$ cat src/rtl/dsp_mul_arbiter_if.sv
// Requester-side bundle of the shared multiplier: operand handshake
// and the result return path.
interface dsp_mul_arbiter_if #(
    parameter int NUM_REQ = 4,
    parameter int DW      = 36
);
    logic [NUM_REQ-1:0]    req_valid;
    logic [NUM_REQ-1:0]    req_ready;
    logic [NUM_REQ*DW-1:0] req_a;
    logic [NUM_REQ*DW-1:0] req_b;
    logic [NUM_REQ-1:0]    rsp_valid;
    logic [2*DW-1:0]       rsp_y;

    modport master (
        output req_valid, req_a, req_b,
        input  req_ready, rsp_valid, rsp_y
    );

    modport slave (
        input  req_valid, req_a, req_b,
        output req_ready, rsp_valid, rsp_y
    );
endinterface

$ cat src/rtl/dsp_mul_arbiter.sv
// Round-robin arbiter that shares one pipelined dsp multiplier between
// NUM_REQ requesters. A tag pipeline, matched to the multiplier depth,
// steers each product back to the requester that issued it.
module dsp_mul_arbiter #(
    parameter int NUM_REQ = 4,
    parameter int DW      = 36,
    parameter int LATENCY = 2
) (
    input  logic             clk,
    input  logic             rst,
    input  logic             en,
    dsp_mul_arbiter_if.slave bus,
    output logic [DW-1:0]    mul_a,
    output logic [DW-1:0]    mul_b,
    input  logic [2*DW-1:0]  mul_y,
    output logic             idle,
    output logic [15:0]      op_cnt
);
    localparam int PW = $clog2(NUM_REQ);
    localparam logic [PW-1:0] LAST = PW'(NUM_REQ - 1);

    logic [PW-1:0]      ptr;
    logic [NUM_REQ-1:0] grant;
    logic [PW-1:0]      grant_idx;
    logic               accept;
    logic [LATENCY:0]   tag_vld_p;
    logic [PW-1:0]      tag_idx_p [LATENCY+1];
    logic [NUM_REQ-1:0] rsp_valid_q;
    logic [2*DW-1:0]    rsp_y_q;

    // Index base+off, wrapped into 0..NUM_REQ-1.
    function automatic logic [PW-1:0] wrap_idx(input logic [PW-1:0] base, input int off);
        int sum;
        sum = int'(base) + off;
        if (sum >= NUM_REQ) sum = sum - NUM_REQ;
        return PW'(sum);
    endfunction

    // Scan from ptr upward; scanning backwards lets the nearest valid win.
    always_comb begin
        grant     = '0;
        grant_idx = '0;
        if (en && rst) begin
            for (int k = NUM_REQ - 1; k >= 0; k--) begin
                if (bus.req_valid[wrap_idx(ptr, k)]) begin
                    grant_idx = wrap_idx(ptr, k);
                end
            end
            grant[grant_idx] = bus.req_valid[grant_idx];
        end
    end

    assign accept        = |grant;
    assign bus.req_ready = grant;
    assign bus.rsp_valid = rsp_valid_q;
    assign bus.rsp_y     = rsp_y_q;
    assign idle          = ~|tag_vld_p;

    // Issue stage: pointer advance, operand registers, tag valids, counter.
    always_ff @(posedge clk or negedge rst) begin
        if (!rst) begin
            ptr       <= '0;
            mul_a     <= '0;
            mul_b     <= '0;
            tag_vld_p <= '0;
            op_cnt    <= '0;
        end else begin
            tag_vld_p <= {tag_vld_p[LATENCY-1:0], accept};
            if (accept) begin
                ptr   <= (grant_idx == LAST) ? '0 : grant_idx + 1'b1;
                mul_a <= bus.req_a[int'(grant_idx)*DW +: DW];
                mul_b <= bus.req_b[int'(grant_idx)*DW +: DW];
                if (op_cnt != 16'hFFFF) op_cnt <= op_cnt + 16'd1;
            end
        end
    end

    // Requester index rides alongside the valid bits; only valid needs reset.
    always_ff @(posedge clk) begin
        tag_idx_p[0] <= grant_idx;
        for (int s = 1; s <= LATENCY; s++) begin
            tag_idx_p[s] <= tag_idx_p[s-1];
        end
    end

    // Response stage: capture the product and pulse the owner's valid bit.
    always_ff @(posedge clk or negedge rst) begin
        if (!rst) begin
            rsp_valid_q <= '0;
            rsp_y_q     <= '0;
        end else if (tag_vld_p[LATENCY]) begin
            rsp_valid_q <= NUM_REQ'(1) << tag_idx_p[LATENCY];
            rsp_y_q     <= mul_y;
        end else begin
            rsp_valid_q <= '0;
        end
    end
endmodule

$ cat src/flat_wrapper.sv
// flat-port wrapper written by rule: the top's interface ports become plain ports
module dsp_mul_arbiter_flat 
#(
    parameter int NUM_REQ = 4,
    parameter int DW      = 36,
    parameter int LATENCY = 2
)
  (clk, rst, en, mul_a, mul_b, mul_y, idle, op_cnt, bus_req_valid, bus_req_a, bus_req_b, bus_req_ready, bus_rsp_valid, bus_rsp_y);
  dsp_mul_arbiter_if #(.NUM_REQ(NUM_REQ), .DW(DW)) bus_i ();
  input  logic clk;
  input  logic rst;
  input  logic en;
  output logic [DW-1:0] mul_a;
  output logic [DW-1:0] mul_b;
  input  logic [2*DW-1:0] mul_y;
  output logic idle;
  output logic [15:0] op_cnt;
  input wire logic [$bits(bus_i.req_valid)-1:0] bus_req_valid;
  input wire logic [$bits(bus_i.req_a)-1:0] bus_req_a;
  input wire logic [$bits(bus_i.req_b)-1:0] bus_req_b;
  output wire logic [$bits(bus_i.req_ready)-1:0] bus_req_ready;
  output wire logic [$bits(bus_i.rsp_valid)-1:0] bus_rsp_valid;
  output wire logic [$bits(bus_i.rsp_y)-1:0] bus_rsp_y;
  assign bus_i.req_valid = bus_req_valid;
  assign bus_i.req_a = bus_req_a;
  assign bus_i.req_b = bus_req_b;
  assign bus_req_ready = bus_i.req_ready;
  assign bus_rsp_valid = bus_i.rsp_valid;
  assign bus_rsp_y = bus_i.rsp_y;
  dsp_mul_arbiter #(.NUM_REQ(NUM_REQ), .DW(DW), .LATENCY(LATENCY)) u_core (.clk(clk), .rst(rst), .en(en), .bus(bus_i), .mul_a(mul_a), .mul_b(mul_b), .mul_y(mul_y), .idle(idle), .op_cnt(op_cnt));
endmodule
$ cat config.mk
export PLATFORM = asap7
export DESIGN_NAME = dsp_mul_arbiter_flat
export DESIGN_NICKNAME = d
export VERILOG_FILES = /design/src/rtl/dsp_mul_arbiter_if.sv /design/src/rtl/dsp_mul_arbiter.sv /design/src/flat_wrapper.sv
export SDC_FILE = /design/constraint.sdc
export NUM_CORES = 1
export LEC_CHECK = 0
export BUFFER_PORTS_ARGS = -buffer_cell BUFx3_ASAP7_75t_R
export CAP_MARGIN = 20
export CELL_PAD_IN_SITES_DETAIL_PLACEMENT = 0
export CELL_PAD_IN_SITES_GLOBAL_PLACEMENT = 1
export CORE_AREA = 1 1 20.4 20.6
export CORNER = WC
export CTS_BUF_LIST = BUFx8_ASAP7_75t_R
export DETAILED_ROUTE_END_ITERATION = 12
export DIE_AREA = 0 0 21.4 21.6
export PLACE_DENSITY_LB_ADDON = 0.05
export SETUP_SLACK_MARGIN = 5.0
export SLEW_MARGIN = 5
export SYNTH_ARGS = -nofsm -noshare
export SYNTH_HDL_FRONTEND = slang
export SYNTH_SLANG_ARGS = --single-unit
$ cat constraint.sdc
# times in ps, capacitances in fF
create_clock -name clk -period 840 [get_ports clk]
set_input_delay 210 -clock clk [delete_from_list [all_inputs] [get_ports clk]]
set_output_delay 210 -clock clk [all_outputs]
set_load 0.5 [all_outputs]
$ cat asap7_excerpts/config.mk
# Some lines of asap7/config.mk
# A value set with ?= is a default, which the design's own settings replace.
export DONT_USE_CELLS          = *x1p*_ASAP7* *xp*_ASAP7*
export DONT_USE_CELLS          += SDF* ICG*
export MIN_ROUTING_LAYER       ?= M2
export MIN_CLK_ROUTING_LAYER   ?= M4
export MAX_ROUTING_LAYER       ?= M7
$ cat asap7_excerpts/tech.lef
# Some lines of asap7/lef/asap7_tech_1x_201209.lef
LAYER M2
  TYPE ROUTING ;
  DIRECTION HORIZONTAL ;
  WIDTH 0.018 ;
  PITCH 0.045 0.036 ;
END M2
LAYER M3
  TYPE ROUTING ;
  DIRECTION VERTICAL ;
  PITCH 0.036 ;
  WIDTH 0.018 ;
END M3
LAYER M4
  TYPE ROUTING ;
  DIRECTION HORIZONTAL ;
  PITCH 0.048 ;
  WIDTH 0.024 ;
END M4
LAYER M5
  TYPE ROUTING ;
  DIRECTION VERTICAL ;
  PITCH 0.048 ;
  WIDTH 0.024 ;
END M5
LAYER M6
  TYPE ROUTING ;
  DIRECTION HORIZONTAL ;
  PITCH 0.064 ;
  WIDTH 0.032 ;
END M6
LAYER M7
  TYPE ROUTING ;
  DIRECTION VERTICAL ;
  PITCH 0.064 ;
  WIDTH 0.032 ;
  TYPE ROUTING ;
  DIRECTION VERTICAL ;
END M7
# Some lines of asap7/lef/asap7sc7p5t_28_R_1x_220121a.lef
SITE asap7sc7p5t
  CLASS CORE ;
  SIZE 0.054 BY 0.270 ;
END asap7sc7p5t
$ cat asap7_excerpts/setRC.tcl
# Some lines of asap7/setRC.tcl
# Resistance in kohm and capacitance in fF, per um of wire. Final timing uses extracted values instead.
set_layer_rc -layer M2 -resistance 4.62311E-02 -capacitance 1.84542E-01
set_layer_rc -layer M3 -resistance 3.63251E-02 -capacitance 1.53955E-01
set_layer_rc -layer M4 -resistance 2.03083E-02 -capacitance 1.89434E-01
set_layer_rc -layer M5 -resistance 1.93005E-02 -capacitance 1.71593E-01
set_layer_rc -layer M6 -resistance 1.18619E-02 -capacitance 1.76146E-01
set_layer_rc -layer M7 -resistance 1.25311E-02 -capacitance 1.47030E-01
set_wire_rc -signal -resistance 3.23151E-02 -capacitance 1.73323E-01
set_wire_rc -clock -resistance 5.13971E-02 -capacitance 1.44549E-01
$ cat asap7_excerpts/cells.lib
/* Excerpt of the cell library that the flow read, with its values unchanged. Cells: for some kinds
   of gate, the type with the most total area after synthesis (run 1). Some cells of the worst setup
   path after layout (run 1) are included. Some of that path's arcs have their delay table, in full.
   The other tables are samples, cut to their first index points. Units and nominal conditions, the
   same in each file, are given once. Everything else is left out. */
/* asap7/lib/NLDM/asap7sc7p5t_AO_RVT_SS_nldm_211120.lib.gz */
library (asap7sc7p5t_AO_RVT_SS_nldm_211120) {
  delay_model : table_lookup;
  capacitive_load_unit (1,ff);
  leakage_power_unit : "1pW";
  time_unit : "1ps";
  voltage_unit : "1V";
  nom_temperature : 100;
  nom_voltage : 0.63;
  operating_conditions (PVT_0P63V_100C) {
    process : 1;
    temperature : 100;
    voltage : 0.63;
  }
  cell (AO21x1_ASAP7_75t_R) {
    area : 0.08748;
    leakage_power () {
      value : 1595.57;
    }
    pin (Y) {
      direction : output;
      function : "(A1 * A2) + (B)";
    }
    pin (A1) {
      direction : input;
      capacitance : 0.514506;
    }
    pin (A2) {
      direction : input;
      capacitance : 0.528252;
    }
    pin (B) {
      direction : input;
      capacitance : 0.529141;
    }
  }
}
/* asap7/lib/NLDM/asap7sc7p5t_INVBUF_RVT_SS_nldm_220122.lib.gz */
library (asap7sc7p5t_INVBUF_RVT_SS_nldm_211120) {
  lu_table_template (delay_template_7x7_x1) {
    variable_1 : input_net_transition;
    variable_2 : total_output_net_capacitance;
  }
  cell (BUFx3_ASAP7_75t_R) {
    area : 0.08748;
    pin (Y) {
      direction : output;
      function : "A";
      timing () {
        related_pin : "A";
        timing_sense : positive_unate;
        timing_type : combinational;
        cell_rise (delay_template_7x7_x1) {
          index_1 ("5, 10, 20, 40, 80, 160, 320");
          index_2 ("1.44, 2.88, 5.76, 11.52, 23.04, 46.08, 92.16");
          values ( \
            "21.6123, 25.3873, 32.0785, 44.7256, 69.5331, 118.873, 217.384", \
            "23.3848, 27.1437, 33.8478, 46.5008, 71.3093, 120.657, 219.173", \
            "27.1431, 30.8771, 37.5719, 50.2205, 75.0318, 124.384, 222.905", \
            "33.8486, 37.6256, 44.2903, 56.9299, 81.7746, 131.14, 229.669", \
            "43.5504, 47.4832, 54.324, 67.0602, 91.8163, 141.166, 239.709", \
            "57.0291, 61.3566, 68.4197, 81.1013, 105.991, 155.123, 253.688", \
            "75.1665, 80.082, 87.7301, 100.672, 125.284, 174.562, 273.628" \
          );
        }
      }
    }
    pin (A) {
      direction : input;
      capacitance : 0.587707;
    }
  }
}
/* asap7/lib/NLDM/asap7sc7p5t_OA_RVT_SS_nldm_211120.lib.gz */
library (asap7sc7p5t_OA_RVT_SS_nldm_211120) {
  lu_table_template (delay_template_7x7_x1) {
    variable_1 : input_net_transition;
    variable_2 : total_output_net_capacitance;
  }
  cell (OA22x2_ASAP7_75t_R) {
    area : 0.1458;
    leakage_power () {
      value : 2555.86;
    }
    pin (Y) {
      direction : output;
      function : "(A1 * B1) + (A1 * B2) + (A2 * B1) + (A2 * B2)";
    }
    pin (A1) {
      direction : input;
      capacitance : 0.505509;
    }
    pin (A2) {
      direction : input;
      capacitance : 0.543659;
    }
    pin (B1) {
      direction : input;
      capacitance : 0.46075;
    }
    pin (B2) {
      direction : input;
      capacitance : 0.51334;
    }
  }
  cell (OAI21x1_ASAP7_75t_R) {
    area : 0.11664;
    pin (Y) {
      direction : output;
      function : "(!A1 * !A2) + (!B)";
      timing () {
        related_pin : "A2";
        timing_sense : negative_unate;
        timing_type : combinational;
        cell_rise (delay_template_7x7_x1) {
          index_1 ("5, 10, 20, 40, 80, 160, 320");
          index_2 ("0.72, 1.44, 2.88, 5.76, 11.52, 23.04, 46.08");
          values ( \
            "15.0176, 19.6374, 28.8024, 47.0691, 83.5024, 156.346, 302.021", \
            "16.3733, 20.9956, 30.1969, 48.4706, 84.9119, 157.78, 303.42", \
            "18.913, 23.5581, 32.7193, 51.0865, 87.5827, 160.341, 305.983", \
            "23.016, 28.2691, 37.8724, 56.1437, 92.663, 165.4, 311.097", \
            "28.5238, 35.1494, 46.5346, 66.335, 102.907, 175.657, 321.127", \
            "35.9965, 44.2445, 58.6975, 82.664, 122.738, 195.824, 341.827", \
            "45.8572, 56.72, 75.1071, 105.351, 154.094, 237.068, 381.341" \
          );
        }
      }
    }
    pin (A1) {
      direction : input;
      capacitance : 1.02824;
    }
    pin (A2) {
      direction : input;
      capacitance : 0.874367;
    }
    pin (B) {
      direction : input;
      capacitance : 1.16756;
    }
  }
}
/* asap7/lib/NLDM/asap7sc7p5t_SEQ_RVT_SS_nldm_220123.lib */
library (asap7sc7p5t_SEQ_RVT_SS_nldm_220123) {
  power_lut_template (passive_power_template_7x1) {
    variable_1 : input_transition_time;
  }
  cell (DFFASRHQNx1_ASAP7_75t_R) {
    area : 0.37908;
    leakage_power () {
      value : 4004.39;
    }
    pin (QN) {
      direction : output;
      function : "IQN";
    }
    pin (CLK) {
      direction : input;
      capacitance : 0.433982;
      internal_power () {
        when : "(!D * !RESETN * !SETN * !QN)";
        rise_power (passive_power_template_7x1) {
          index_1 ("5, 10, 20");
          values ( \
            "0.212268, 0.210696, 0.208206" \
          );
        }
      }
    }
    pin (D) {
      direction : input;
      capacitance : 0.527811;
    }
    pin (RESETN) {
      direction : input;
      capacitance : 0.704025;
    }
    pin (SETN) {
      direction : input;
      capacitance : 1.02641;
    }
    ff (IQN,IQNN) {
      clear : "!SETN";
      clocked_on : "CLK";
      next_state : "!D";
      preset : "!RESETN";
    }
  }
}
/* asap7/lib/NLDM/asap7sc7p5t_SIMPLE_RVT_SS_nldm_211120.lib.gz */
library (asap7sc7p5t_SIMPLE_RVT_SS_nldm_211120) {
  lu_table_template (delay_template_7x7_x1) {
    variable_1 : input_net_transition;
    variable_2 : total_output_net_capacitance;
  }
  cell (AND2x2_ASAP7_75t_R) {
    area : 0.08748;
    leakage_power () {
      value : 2258.46;
    }
    pin (Y) {
      direction : output;
      function : "(A * B)";
    }
    pin (A) {
      direction : input;
      capacitance : 0.447496;
    }
    pin (B) {
      direction : input;
      capacitance : 0.490388;
    }
  }
  cell (AND4x1_ASAP7_75t_R) {
    area : 0.10206;
    pin (Y) {
      direction : output;
      function : "(A * B * C * D)";
      timing () {
        related_pin : "D";
        timing_sense : positive_unate;
        timing_type : combinational;
        cell_rise (delay_template_7x7_x1) {
          index_1 ("5, 10, 20, 40, 80, 160, 320");
          index_2 ("0.72, 1.44, 2.88, 5.76, 11.52, 23.04, 46.08");
          values ( \
            "43.3914, 49.9069, 60.9127, 80.4772, 117.769, 191.556, 338.79", \
            "44.5257, 51.027, 62.0362, 81.602, 118.901, 192.684, 339.922", \
            "46.4281, 52.9465, 63.9305, 83.499, 120.806, 194.587, 341.828", \
            "49.7909, 56.275, 67.2258, 86.797, 124.097, 197.876, 345.118", \
            "55.1889, 61.8948, 73.0476, 92.7274, 130.075, 203.869, 351.122", \
            "63.6365, 70.4757, 81.997, 101.987, 139.692, 213.554, 360.796", \
            "76.2122, 83.6439, 95.6035, 116.203, 154.206, 228.543, 376.109" \
          );
        }
      }
    }
    pin (A) {
      direction : input;
      capacitance : 0.553061;
    }
    pin (B) {
      direction : input;
      capacitance : 0.510941;
    }
    pin (C) {
      direction : input;
      capacitance : 0.507309;
    }
    pin (D) {
      direction : input;
      capacitance : 0.526481;
    }
  }
}
**Yosys cells after proc, flatten, opt, wreduce, memory -nomap -nowiden**

Memory sizes are Yosys's and may differ from the RTL's.
Cells that the tools add are included.

- Register bits after elaboration: 169
- RAM bits: 6
- Bits of input ports: 367
- Output and inout port bits: 169
- Word-level logic and storage cells: 69
- Memories kept: 1

Memories:

| memory | depth | width | rd ports | clocked after memory_dff | write ports | line | source |
|---|---|---|---|---|---|---|---|
| u_core.tag_idx_p | 3 | 2 | 3 | 0 | 3 | dsp_mul_arbiter.sv:27 | `logic [PW-1:0] tag_idx_p [LATENCY+1];` |

- $add $sub $neg: 9
- Multipliers: 1
- Order comparisons: 10
- Eq/ne operators: 2
- Shifts and indexed selects: 3
- Mux-type cells: 29
- Bitwise logic cells: 1
- Reductions and logical operators: 6

Operators by type and width:

| cell | count |
|---|---|
| 144-bit by 32-bit variable part select with 36-bit output | 2 |
| 2-bit 2-to-1 mux | 15 |
| 16-bit by 1-bit adder with 16-bit output (second input constant) | 1 |
| 16-bit != test (second input constant) | 1 |
| 2-bit by 3-bit < comparator with 1-bit output (second input constant) | 5 |
| 1-bit binary-select mux with 2-bit select | 5 |
| 3-bit >= comparator (second input constant) | 3 |
| 4-bit 2-to-1 mux | 2 |
| 2-bit by 1-bit subtractor with 2-bit output (second input constant) | 4 |
| 2-bit by 2-bit adder with 3-bit output (second input constant) | 2 |
| 2-bit by 4-bit multiplier with 6-bit output (second input constant) | 1 |
| 1-bit 2-to-1 mux | 6 |
| 4-bit AND | 1 |
| 4-bit OR reduction | 1 |
| 1-bit by 2-bit << shifter with 4-bit output (first input constant) | 1 |
| 2-bit by 1-bit adder with 3-bit output (second input constant) | 1 |
| 2-bit by 3-bit >= comparator with 1-bit output (second input constant) | 1 |
| 3-bit OR reduction | 1 |
| 2-bit by 1-bit adder with 2-bit output (second input constant) | 1 |
| 1-bit demux with 2-bit select | 1 |
| 2-bit equality test (second input constant) | 1 |
| 2-bit by 1-bit >= comparator with 1-bit output (second input constant) | 1 |
| 1-bit logical AND | 2 |
| 2-bit AND reduction | 1 |
| 1-bit zero test | 1 |

**Longest topological paths before layout**

Gate-level depths: netlist (run 1).

- Word-level depth: 19
- Depth in mapped cells: 8
- Gate-level depth less buffers: 6

**Least setup slack after synthesis (run 1)**

OpenSTA, ideal clock, no wires.

- Path type: input port to output port
- Start: input bus_req_valid[1]
- End: output bus_req_ready[0]
- Arrival: 493.8 ps
- Required time: 630.0 ps
- Slack: 136.2 ps
- Cell stages on the path: 7
- Buffers on the path: 3
- Path through: INVx1 > AOI221x1 > BUFx2 > OAI21x1 > BUFx2 > BUFx2 > AND4x1

- Longest elaborated chain between the ends: 13
- Elaborated cells between the ends (all ways): 22
- Those cells by class: order compare: 2; mux: 18; bitwise: 1; reduce/logical: 1

Ends and longest elaborated chain:

| item | line | source |
|---|---|---|
| from (decl) | flat_wrapper.sv:18 | `input wire logic [$bits(bus_i.req_valid)-1:0] bus_req_valid;` |
| 1-bit binary-select mux with 2-bit select | dsp_mul_arbiter.sv:45 | `if (bus.req_valid[wrap_idx(ptr, k)]) begin` |
| 1-bit 2-to-1 mux (implied by the code) | dsp_mul_arbiter.sv:45 |  |
| 2-bit 2-to-1 mux (4 in a row) | dsp_mul_arbiter.sv:45 |  |
| 2-bit 2-to-1 mux | dsp_mul_arbiter.sv:43 | `if (en && rst) begin` |
| 2-bit by 3-bit < comparator with 1-bit output (implied by the code) / 2-bit by 1-bit >= comparator with 1-bit output (equally long branches) | dsp_mul_arbiter.sv:49 | `grant[grant_idx] = bus.req_valid[grant_idx];` |
| 1-bit logical AND (implied by the code) | dsp_mul_arbiter.sv:49 |  |
| 1-bit 2-to-1 mux (implied by the code) | dsp_mul_arbiter.sv:49 |  |
| 1-bit demux with 2-bit select | dsp_mul_arbiter.sv:49 |  |
| 4-bit AND (no line) * | -- |  |
| 4-bit 2-to-1 mux * | dsp_mul_arbiter.sv:43 |  |
| to (decl) | flat_wrapper.sv:21 | `output wire logic [$bits(bus_i.req_ready)-1:0] bus_req_ready;` |

Mark *: on every way between the ends. The rest lies on a longest branch, timed or not. The select of a mux whose other input is x is not followed.

**Worst setup path in the final report (run 1)**

- Start: input bus_req_valid[0]
- End: output bus_req_ready[0]

The elaborated chain is that of the path after synthesis.

**Use of the excerpt's cells after synthesis (run 1)**

Instances and area:

| library cell | count | area (um2) |
|---|---|---|
| DFFASRHQNx1 | 169 | 64.065 |
| AND2x2 | 151 | 13.209 |
| AO21x1 | 147 | 12.860 |
| OA22x2 | 73 | 10.643 |
| OAI21x1 | 8 | 0.933 |
| AND4x1 | 1 | 0.102 |
| BUFx3 | 1 | 0.087 |
| types not in the excerpt (20) | 554 | 49.455 |
| total | 1,104 | 151.355 |

**Worst setup path after layout (run 1), arc by arc**

Loads are pin plus wire capacitance. Wire resistance can move a delay away from a plain table lookup.

- Path type: input port to output port
- Arrival at the input port: 210.0 ps

Arc by arc:

| library cell | pins | transitions | input wire delay (ps) | input slew (ps) | load (fF) | arc delay (ps) | arrival at the output (ps) |
|---|---|---|---|---|---|---|---|
| BUFx3 | A->Y | rise->rise | 0.1 | 0.2 | 5.44 | 29.1 | 239.2 |
| INVx1 | A->Y | rise->fall | 1.2 | 33.3 | 1.04 | 18.7 | 259.0 |
| OA211x2 | A1->Y | fall->fall | 0.0 | 19.0 | 17.55 | 95.5 | 354.6 |
| OAI21x1 | A2->Y | fall->rise | 1.5 | 112.1 | 2.98 | 52.1 | 408.2 |
| AND4x1 | D->Y | rise->rise | 0.2 | 73.6 | 1.31 | 59.7 | 468.0 |
| BUFx3 | A->Y | rise->rise | 0.3 | 31.9 | 1.00 | 30.0 | 498.2 |

- Arrival: 498.4 ps
- Required time: 630.0 ps
- Slack: 131.6 ps

==> flow_summary.ini, run 1 <==
[sta]
timing.final.setup_violations = 0
maxSlewHeadroom_pct = 25.20
grt_setup_unrepaired = no
worst_clock_skew_ps = 7.553
transition_time_of_the_tightest_slew_check_pin_ps = 239.4
fin_ws_ps = 131.6
layout_min_cycle_time_ps = 708.4
setup_tns_ps = 0
timing.final.crit_share_pct = 84.33
max_transition_viols_final = 0
timing.final.hold_violations = 0
clock.fmax_mhz = 1412

[worst_setup_path]
worst-endpoint-required_ps = 630
worst-endpoint-arrival_ps = 498
crit_path_max_fanout = 26
path_delay_family = compound AO/OA/AOI/OAI gates
endpoint_kind = output pin
slowest_stage = OA211x2
worst_setup_path_start_kind = input port
critical_path.n_buffers_inverters = 3
crit_path_cell_trace = BUFx3, INVx1, OA211x2, OAI21x1, AND4x1, BUFx3
critPathMaxStageDelay_ps = 96
crit_type = input port to output pin
critical-path-top-cell-by-count = BUFx3

[drt]
num_vias = 13603
detail_route.iter0.violations = 352
post_drt_via_cell_ratio = 7.148
detailedRoute.firstPassIterationCount = 7
drtAntennaViolNets = 0
finalWirelength_um = 5152
wl_per_cell_um = 2.707
remaining_drc_errors = 0

[logic_synthesis]
yosysWarnings = 2
synth_cells = 1104
synth_compound_gate_area_share_pct = 34.17
synth-seq-cells = 175
seq_area_frac_synth_pct = 43.48
async_reset_ff_share_pct = 96.57
synth_commonest_cells = INVx1, DFFASRHQNx1, AND2x2
synth_area_leaders = DFFASRHQNx1, AND2x2, AO21x1, AO221x1, OA22x2
area_fraction_in_and_or_nand_and_nor_cells_after_synthesis_pct = 11.03
syn_area_um2 = 151.4
most_repeated_cell_in_the_gate_level_netlist_after_synthesis = INVx1
combinational_family_with_the_most_area_after_synthesis = compound AO/OA/AOI/OAI gates
synth_ff_type = DFFASRHQNx1
netlist.area_leader.share_pct = 42.33
synth_xor_xnor_area_share_pct = 0.8477
ys_types = 27
post-synth-top-area-cell = DFFASRHQNx1
syn_avg_cell_area_um2 = 0.1371
synthAdderAreaFrac_pct = 0

[final_layout]
share_of_final_layout_standard_cells_stronger_than_drive_strength_1_pct = 55.32
finalNetCount = 2114
antenna_cells = 0
syn2layout_area_growth_pct = 37.82
stdcell_area_um2 = 208.6

[die]
design.core.area_um2 = 375.8
floorplan.die_area_um2 = 462.2
start_util_pct = 40.27
die-width_um = 21.40
die_y_um = 21.60
fp_rows = 72
num_io_pins = 536

[clock_tree]
post_cts_clock_slew_at_the_launch_and_capture_registers_of_the_worst_setup_and_hold_paths_ps = 29
number_of_buffers_added_by_the_clock_tree_synthesis_step = 17
clk_latency_worst_skew_pair_ps = 96
clock_tree.root_cell = BUFx8
cts_repair_resize_count = 0
cts_post_setup_buffers_inserted = 0
cts_hold_buffers = 0
cts_htree_levels = 4
cts-root-to-sink-buffers = 2
cts_num_sinks = 175
clock_tree_from_tritoncts = done

[worst_hold_path]
worst_hold_path_type = register to register

[global_routing]
grt_start_max_net_pins = 74
grt_first_pass_wirelength_um = 7414
groute.usage.overall_pct = 13.16
gr-total-overflow = 0
vias_in_the_first_global_route = 12583

[power]
vdd_drop_max_uv = 1250
static_leakage_nw = 2302
fin_total_pwr_uw = 753.6
powerDensity_nw_per_um2 = 3613

[job]
max_cap_violations = 0

[place]
placement.cell_area_um2 = 204.1
dpl_worst_slack_ps = 130.3
io_buffer_count = 535
gp_congestion = 0.5853
hpwlAfterDp_um = 3753

[outcome]
status = finished, final reports clean
==> metrics by stage <==
step / std cells / hold slack (ps) / util (%)
floorplan: 1272 / 62.64 / -
global placement: 1872 / 62.64 / 54.30
detailed placement: 1872 / 63.04 / 54.30
CTS: 1903 / 62.81 / 55.51
global route: 1903 / 65.09 / 55.51
finish: 1903 / 62.36 / 55.51
==> cell families after synthesis <==
kind of cell,after synthesis
compound gates,452
buf+inv,281
simple gates,187
flops,175
xor+xnor,8
other cells,1
==> final timing paths <==
path	start	endpoint	slack [ps]	depth (start not counted)
max in group asynchronous	rst	u_core.mul_b[10]	569	2
max	bus_req_valid[0]	bus_req_ready[0]	132	6
min reg2reg	u_core.tag_idx_p[0][2]	u_core.tag_idx_p[0][4]	62	1
min	u_core.tag_idx_p[0][2]	u_core.tag_idx_p[0][4]	62	1
min in group asynchronous	rst	u_core.bus.rsp_y[10]	117	1
max reg2reg	u_core.ptr[0]	u_core.mul_a[15]	223	7
==> cells in the final DEF, fill, tap and decap left out, drive strengths merged, types with 73 or more instances in the layout <==
cell type | Yosys | routed
INV | 181 | 194
DFFASRHQN | 169 | 169
AND2 | 152 | 152
TIEHI | 1 | 169
OA21 | 73 | 73
AO21 | 147 | 147
BUF | 100 | 573
OA211 | 75 | 75
OA22 | 73 | 73
AO221 | 73 | 73
==> power by group <==
group          leakage, nW  switching [mW]  internal (mW)
sequential             439          0.0176          0.235
combinational         1780           0.160          0.201
clock                 78.9          0.0769         0.0613
total                 2300           0.254          0.497
==> worst register-to-register path, stage by stage, from the launching register on <==
cell and delay (ps):
DFFASRHQNx1 128, NAND2x1 36, OA211x2 100, BUFx3 118
OA211x2 108, AO21x1 25, AO221x1 38, OA22x2 33
==> final cells by class <==
| class | instances | area (um2) |
|---|---|---|
| multi-input combinational | 647 | 69.69 |
| sequential | 175 | 65.81 |
| timing repair buffer | 556 | 48.99 |
| inverter | 181 | 7.975 |
| tap | 144 | 4.199 |
| tie | 169 | 7.392 |
| clock buffer | 17 | 2.974 |
| clock inverter | 14 | 1.560 |
| fill | 2155 | 167.2 |
==> registers in the layout (all words and copies together) (netlist names) <==
| signal | flops |
|---|---|
| u_core.bus.rsp_valid | 4 |
| u_core.op_cnt | 16 |
| u_core.mul_b | 36 |
| u_core.ptr | 2 |
| u_core.tag_vld_p | 3 |
| u_core.mul_a | 36 |
| u_core.bus.rsp_y | 72 |
| u_core.tag_idx_p | 6 |
==> metal layers <==
| layer | routed length (um) | track usage (%) | vias up |
|---|---|---|---|
| M1 | - | - | 4937 |
| M2 | 1659 | 26.68 | 7195 |
| M3 | 2165 | 23.08 | 1106 |
| M4 | 779 | 7.797 | 363 |
| M5 | 547 | 8.330 | 2 |
| M6 | 0 | 0 | 0 |
| M7 | 0 | 0 | - |
Power figures use the tool's default switching activity.
==> run 2: changes to the inputs <==
Settings changed: CORE_AREA 1 1 20.4 20.6 to 1 1 22.2 22.4, DIE_AREA 0 0 21.4 21.6 to 0 0 23.2 23.4.
Clock period 840 ps to 640 ps, I/O delays scaled along.
==> run 2 against run 1 <==
Against the previous run: sequential power is 31% higher; power is 33% higher; count of clock-buffer cells in the layout increased by 2; largest cell class unchanged; largest power group unchanged.
==> flow_summary.ini, run 2 (synthesis gave the netlist of run 1 again) <==
[power]
powerDensity_nw_per_um2 = 4755
vdd_drop_max_uv = 2037
fin_total_pwr_uw = 998.7
static_leakage_nw = 2330

[drt]
drtAntennaViolNets = 0
post_drt_via_cell_ratio = 7.063
finalWirelength_um = 5572
remaining_drc_errors = 0
detail_route.iter0.violations = 381
detailedRoute.firstPassIterationCount = 4
num_vias = 13625
wl_per_cell_um = 2.889

[worst_setup_path]
critical-path-top-cell-by-count = BUFx3
endpoint_kind = output pin
worst-endpoint-arrival_ps = 447
worst-endpoint-required_ps = 480
critical_path.n_buffers_inverters = 2
regToRegStartpoint = u_core.ptr[0]
crit_path_cell_trace = NAND2x1, OA211x2, OAI21x1, BUFx3, NOR2x1, BUFx3
crit_path_max_fanout = 12
critPathMaxStageDelay_ps = 111
r2r_end = u_core.mul_a[11]
path_delay_family = compound AO/OA/AOI/OAI gates
slowest_stage = DFFASRHQNx1
worst_setup_path_start_kind = register
r2r_cells = 7
ff2ff_setup_slack_ps = 73
crit_type = register to output pin

[clock_tree]
clock_tree_from_tritoncts = done
cts_htree_levels = 4
post_cts_clock_slew_at_the_launch_and_capture_registers_of_the_worst_setup_and_hold_paths_ps = 27
clk_latency_worst_skew_pair_ps = 100
clock_tree.root_cell = BUFx8
cts_num_sinks = 175
cts-root-to-sink-buffers = 2
number_of_buffers_added_by_the_clock_tree_synthesis_step = 17
cts_repair_resize_count = 0

[final_layout]
largest_reg_flops = 72
share_of_final_layout_standard_cells_stronger_than_drive_strength_1_pct = 55.56
commonest_non_fill_non_tap_cells_in_the_layout = BUFx3, INVx1, DFFASRHQNx1, TIEHIx1, AND2x2
finalNetCount = 2127
syn2layout_area_growth_pct = 38.76
layout.cells.most_common = BUFx3
antenna_cells = 0
fillCellCount = 2450

[sta]
setup_tns_ps = 0
transition_time_of_the_tightest_slew_check_pin_ps = 243.9
timing.final.setup_violations = 0
timing.final.hold_violations = 0
fin_ws_ps = 33.35
maxSlewHeadroom_pct = 23.79
clock.fmax_mhz = 1648
worst_clock_skew_ps = 7.284
grt_setup_unrepaired = no
max_transition_viols_final = 0
layout_min_cycle_time_ps = 606.6
timing.final.crit_share_pct = 94.79

[die]
fp_rows = 78
floorplan.die_area_um2 = 542.9
start_util_pct = 33.95
die_y_um = 23.40
design.core.area_um2 = 445.8
num_io_pins = 536
die-width_um = 23.20

[global_routing]
gr-total-overflow = 0
vias_in_the_first_global_route = 12673
grt_start_max_net_pins = 77
groute.usage.overall_pct = 12.18
grt_first_pass_wirelength_um = 7928

[worst_hold_path]
hold_depth = 1
worst_hold_path_type = register to register
min_delay_worst_endpoint = u_core.tag_idx_p[0][3]
worstHoldStart = u_core.tag_idx_p[0][1]

[place]
gp_congestion = 0.5830
io_buffer_count = 535
hpwlAfterDp_um = 4138
dpl_worst_slack_ps = 44.41

[job]
max_cap_violations = 0

[outcome]
status = finished, final reports clean
-- run 2: worst register-to-register path, stage delays in order (launching register included) --
cell and delay (ps):
DFFASRHQNx1 117, BUFx2 47, AOI221x1 54, BUFx3 107
OA211x2 114, AO21x1 27, AO221x1 39, OA22x2 33
-- run 2: cell type report --
cell class,instances,area [um2],share of cell area [%]
clock buffers,19,3.324,1.583
clock inverters,13,1.094,0.5207
inverters,181,7.975,3.797
multi-input cells,647,69.69,33.18
flip-flops and latches,175,65.81,31.34
well taps,156,4.549,2.166
tie cells,169,7.392,3.520
repair buffers,569,50.18,23.89
-- run 2: worst max-delay path by stage --
stage | startpoint | end | depth (start not counted)
6_report | u_core.ptr[0] | bus_req_ready[3] | 6
5_1_grt | u_core.ptr[0] | bus_req_ready[3] | 6
4_1_cts | u_core.ptr[0] | bus_req_ready[0] | 5
3_5_place_dp | bus_req_valid[1] | u_core.mul_b[6] | 8
3_3_place_gp | rst | u_core.mul_b[6] | 8
2_1_floorplan | bus_req_valid[1] | bus_req_ready[0] | 7
-- run 2: where the power goes --
group / switching, mW / internal, mW
Clock: 0.0992 / 0.0861
Sequential: 0.0224 / 0.308
Combinational: 0.214 / 0.266
Total: 0.336 / 0.661
-- run 2: layer usage --
metal	part of all wire, %	global-route usage (%)	wire length [um]
M6	0	0	0
M5	12	9.270	664
M3	40	20.18	2231
M4	14	7.307	789
M2	34	24.67	1886
M7	0	0	0
-- run 2: timing repair --
item,CTS,global route
endpoints found under the hold margin,0,0
setup endpoints to repair,0,2
setup buffers,0,4
hold buffers,0,0
-- run 2: through the flow --
stage / instance area (um2) / hold WS [ps] / instances / util, %
after floorplan: 158.7 / 62.64 / 1272 / -
after CTS: 209.7 / 60.11 / 1925 / 47.04
after global placement: 205.3 / 62.65 / 1893 / 46.05
after global routing: 210.0 / 60.55 / 1929 / 47.11
after detailed placement: 205.3 / 63.04 / 1893 / 46.05
final: 210.0 / 59.98 / 1929 / 47.11
==> run 3: changes to the inputs <==
Settings changed: MAX_ROUTING_LAYER set to M5, PLACE_DENSITY set to 0.84, PLACE_DENSITY_LB_ADDON 0.05 to unset.
==> run 3 against run 2 <==
Against the previous run: global-route usage increased by 3.1 points; worst hold slack got worse by 2.9 ps; worst setup slack improved by 1.0 ps; non-clock buffer count increased by 2; register-to-register slack got worse by 7 ps; utilization increased by 0.49 points; die area unchanged; sequential power about the same; critical path depth decreased by 1.
==> flow_summary.ini, run 3 (synthesis gave the netlist of run 1 again) <==
[outcome]
status = finished, final reports clean

[drt]
num_vias = 13865
detailedRoute.firstPassIterationCount = 4
remaining_drc_errors = 0
wl_per_cell_um = 2.809
detail_route.iter0.violations = 412
post_drt_via_cell_ratio = 7.180
drtAntennaViolNets = 0
finalWirelength_um = 5424

[sta]
timing.final.setup_violations = 0
layout_min_cycle_time_ps = 605.6
maxSlewHeadroom_pct = 13.19
setup_tns_ps = 0
max_transition_viols_final = 0
holdWs_ps = 57.07
timing.final.crit_share_pct = 94.63
clock.fmax_mhz = 1651
transition_time_of_the_tightest_slew_check_pin_ps = 277.8
grt_setup_unrepaired = no
worst_clock_skew_ps = 8.867
timing.final.hold_violations = 0

[final_layout]
stdcell_area_um2 = 212.2
share_of_final_layout_standard_cells_stronger_than_drive_strength_1_pct = 55.72
largest_reg_flops = 72
antenna_cells = 0
syn2layout_area_growth_pct = 40.20
finalNetCount = 2129
commonest_non_fill_non_tap_cells_in_the_layout = BUFx3, INVx1, DFFASRHQNx1, TIEHIx1, AND2x2
layout.cells.most_common = BUFx3

[clock_tree]
clk_latency_worst_skew_pair_ps = 98
clock_tree_from_tritoncts = done
cts_hold_buffers = 0
number_of_buffers_added_by_the_clock_tree_synthesis_step = 17
post_cts_clock_slew_at_the_launch_and_capture_registers_of_the_worst_setup_and_hold_paths_ps = 29
cts_repair_resize_count = 0
cts_htree_levels = 4
clock_tree.root_cell = BUFx8
cts_num_sinks = 175
cts-root-to-sink-buffers = 2

[worst_setup_path]
worst-endpoint-required_ps = 480
critPathMaxStageDelay_ps = 128
endpoint_kind = output pin
crit_path_max_fanout = 5
crit_path_cell_trace = NAND2x1, OA211x2, OAI21x1, AND4x1, BUFx3
slowest_stage = DFFASRHQNx1
path_delay_family = flip-flops
crit_type = register to output pin
worst-endpoint-arrival_ps = 446
worst_setup_path_start_kind = register
critical_path.n_buffers_inverters = 1

[place]
hpwlAfterDp_um = 4070
gp_congestion = 0.6656
io_buffer_count = 535
placement.cell_area_um2 = 205.4

[global_routing]
gr-total-overflow = 0
grt_first_pass_wirelength_um = 7849
groute.usage.overall_pct = 15.30
vias_in_the_first_global_route = 12813
grt_start_max_net_pins = 74

[die]
die-width_um = 23.20
design.core.area_um2 = 445.8
num_io_pins = 536
start_util_pct = 33.95
floorplan.die_area_um2 = 542.9
fp_rows = 78
die_y_um = 23.40

[power]
fin_total_pwr_mw = 1.021
vdd_drop_max_uv = 2036
static_leakage_nw = 2346
powerDensity_nw_per_um2 = 4809

[worst_hold_path]
worst_hold_path_type = register to register

[job]
max_cap_violations = 0
run 3: per-layer routing:
metal | vias up | share of wire (%) | global-route usage (%) | wire [um]
M3 | 1285 | 42 | 20.79 | 2296
M2 | 7319 | 34 | 25.63 | 1851
M4 | 293 | 17 | 7.099 | 913
M7 | - | 0 | - | 0
M5 | 0 | 6.7 | 5.004 | 363
M1 | 4968 | - | - | -
M6 | 0 | 0 | - | 0
run 3: layout make-up:
class / instances / area [um2]
Sequential cell: 175 / 65.81
Multi-Input combinational cell: 647 / 69.69
Clock inverter: 13 / 3.091
Clock buffer: 19 / 3.324
Tap cell: 156 / 4.549
Inverter: 181 / 7.975
Fill cell: 2327 / 233.6
Timing Repair Buffer: 571 / 50.36
Tie cell: 169 / 7.392
run 3: path summary, 6_finish.rpt:
| check | start | to | slack, ps | depth (start not counted) |
|---|---|---|---|---|
| max | u_core.ptr[0] | bus_req_ready[0] | 34 | 5 |
| min in group asynchronous | rst | u_core.mul_a[8] | 125 | 2 |
| max in group asynchronous | rst | u_core.mul_b[32] | 257 | 3 |
| min | u_core.tag_idx_p[0][3] | u_core.tag_idx_p[0][5] | 57 | 1 |
| min reg2reg | u_core.tag_idx_p[0][3] | u_core.tag_idx_p[0][5] | 57 | 1 |
| max reg2reg | u_core.ptr[0] | u_core.mul_a[16] | 66 | 7 |
run 3: stage by stage:
step	std cells	util [%]	setup WS, ps
after floorplan	1272	-	36.16
after global placement	1894	46.08	32.19
after detailed placement	1894	46.08	26.15
after CTS	1926	47.51	6.492
after global routing	1931	47.60	20.87
final	1931	47.60	34.40
run 3: report_power, final:
part	switching (mW)	total, mW	internal (mW)	leakage, nW
registers	0.0233	0.332	0.308	439
logic	0.217	0.485	0.267	1810
clock network	0.111	0.204	0.0923	92.0
run 3: timing repair:
item | 4_1_cts | 5_1_grt
endpoints found under the setup margin | 1 | 3
pin swaps | 1 | 2
setup buffers | 0 | 5
run 3: worst reg2reg max path, stage delays in order, from the launching register on:
cell and delay [ps]:
DFFASRHQNx1 133, NAND2x1 38, OA211x2 58, BUFx3 97, OA211x2 113, AO21x1 28, AO221x1 41, OA22x2 35
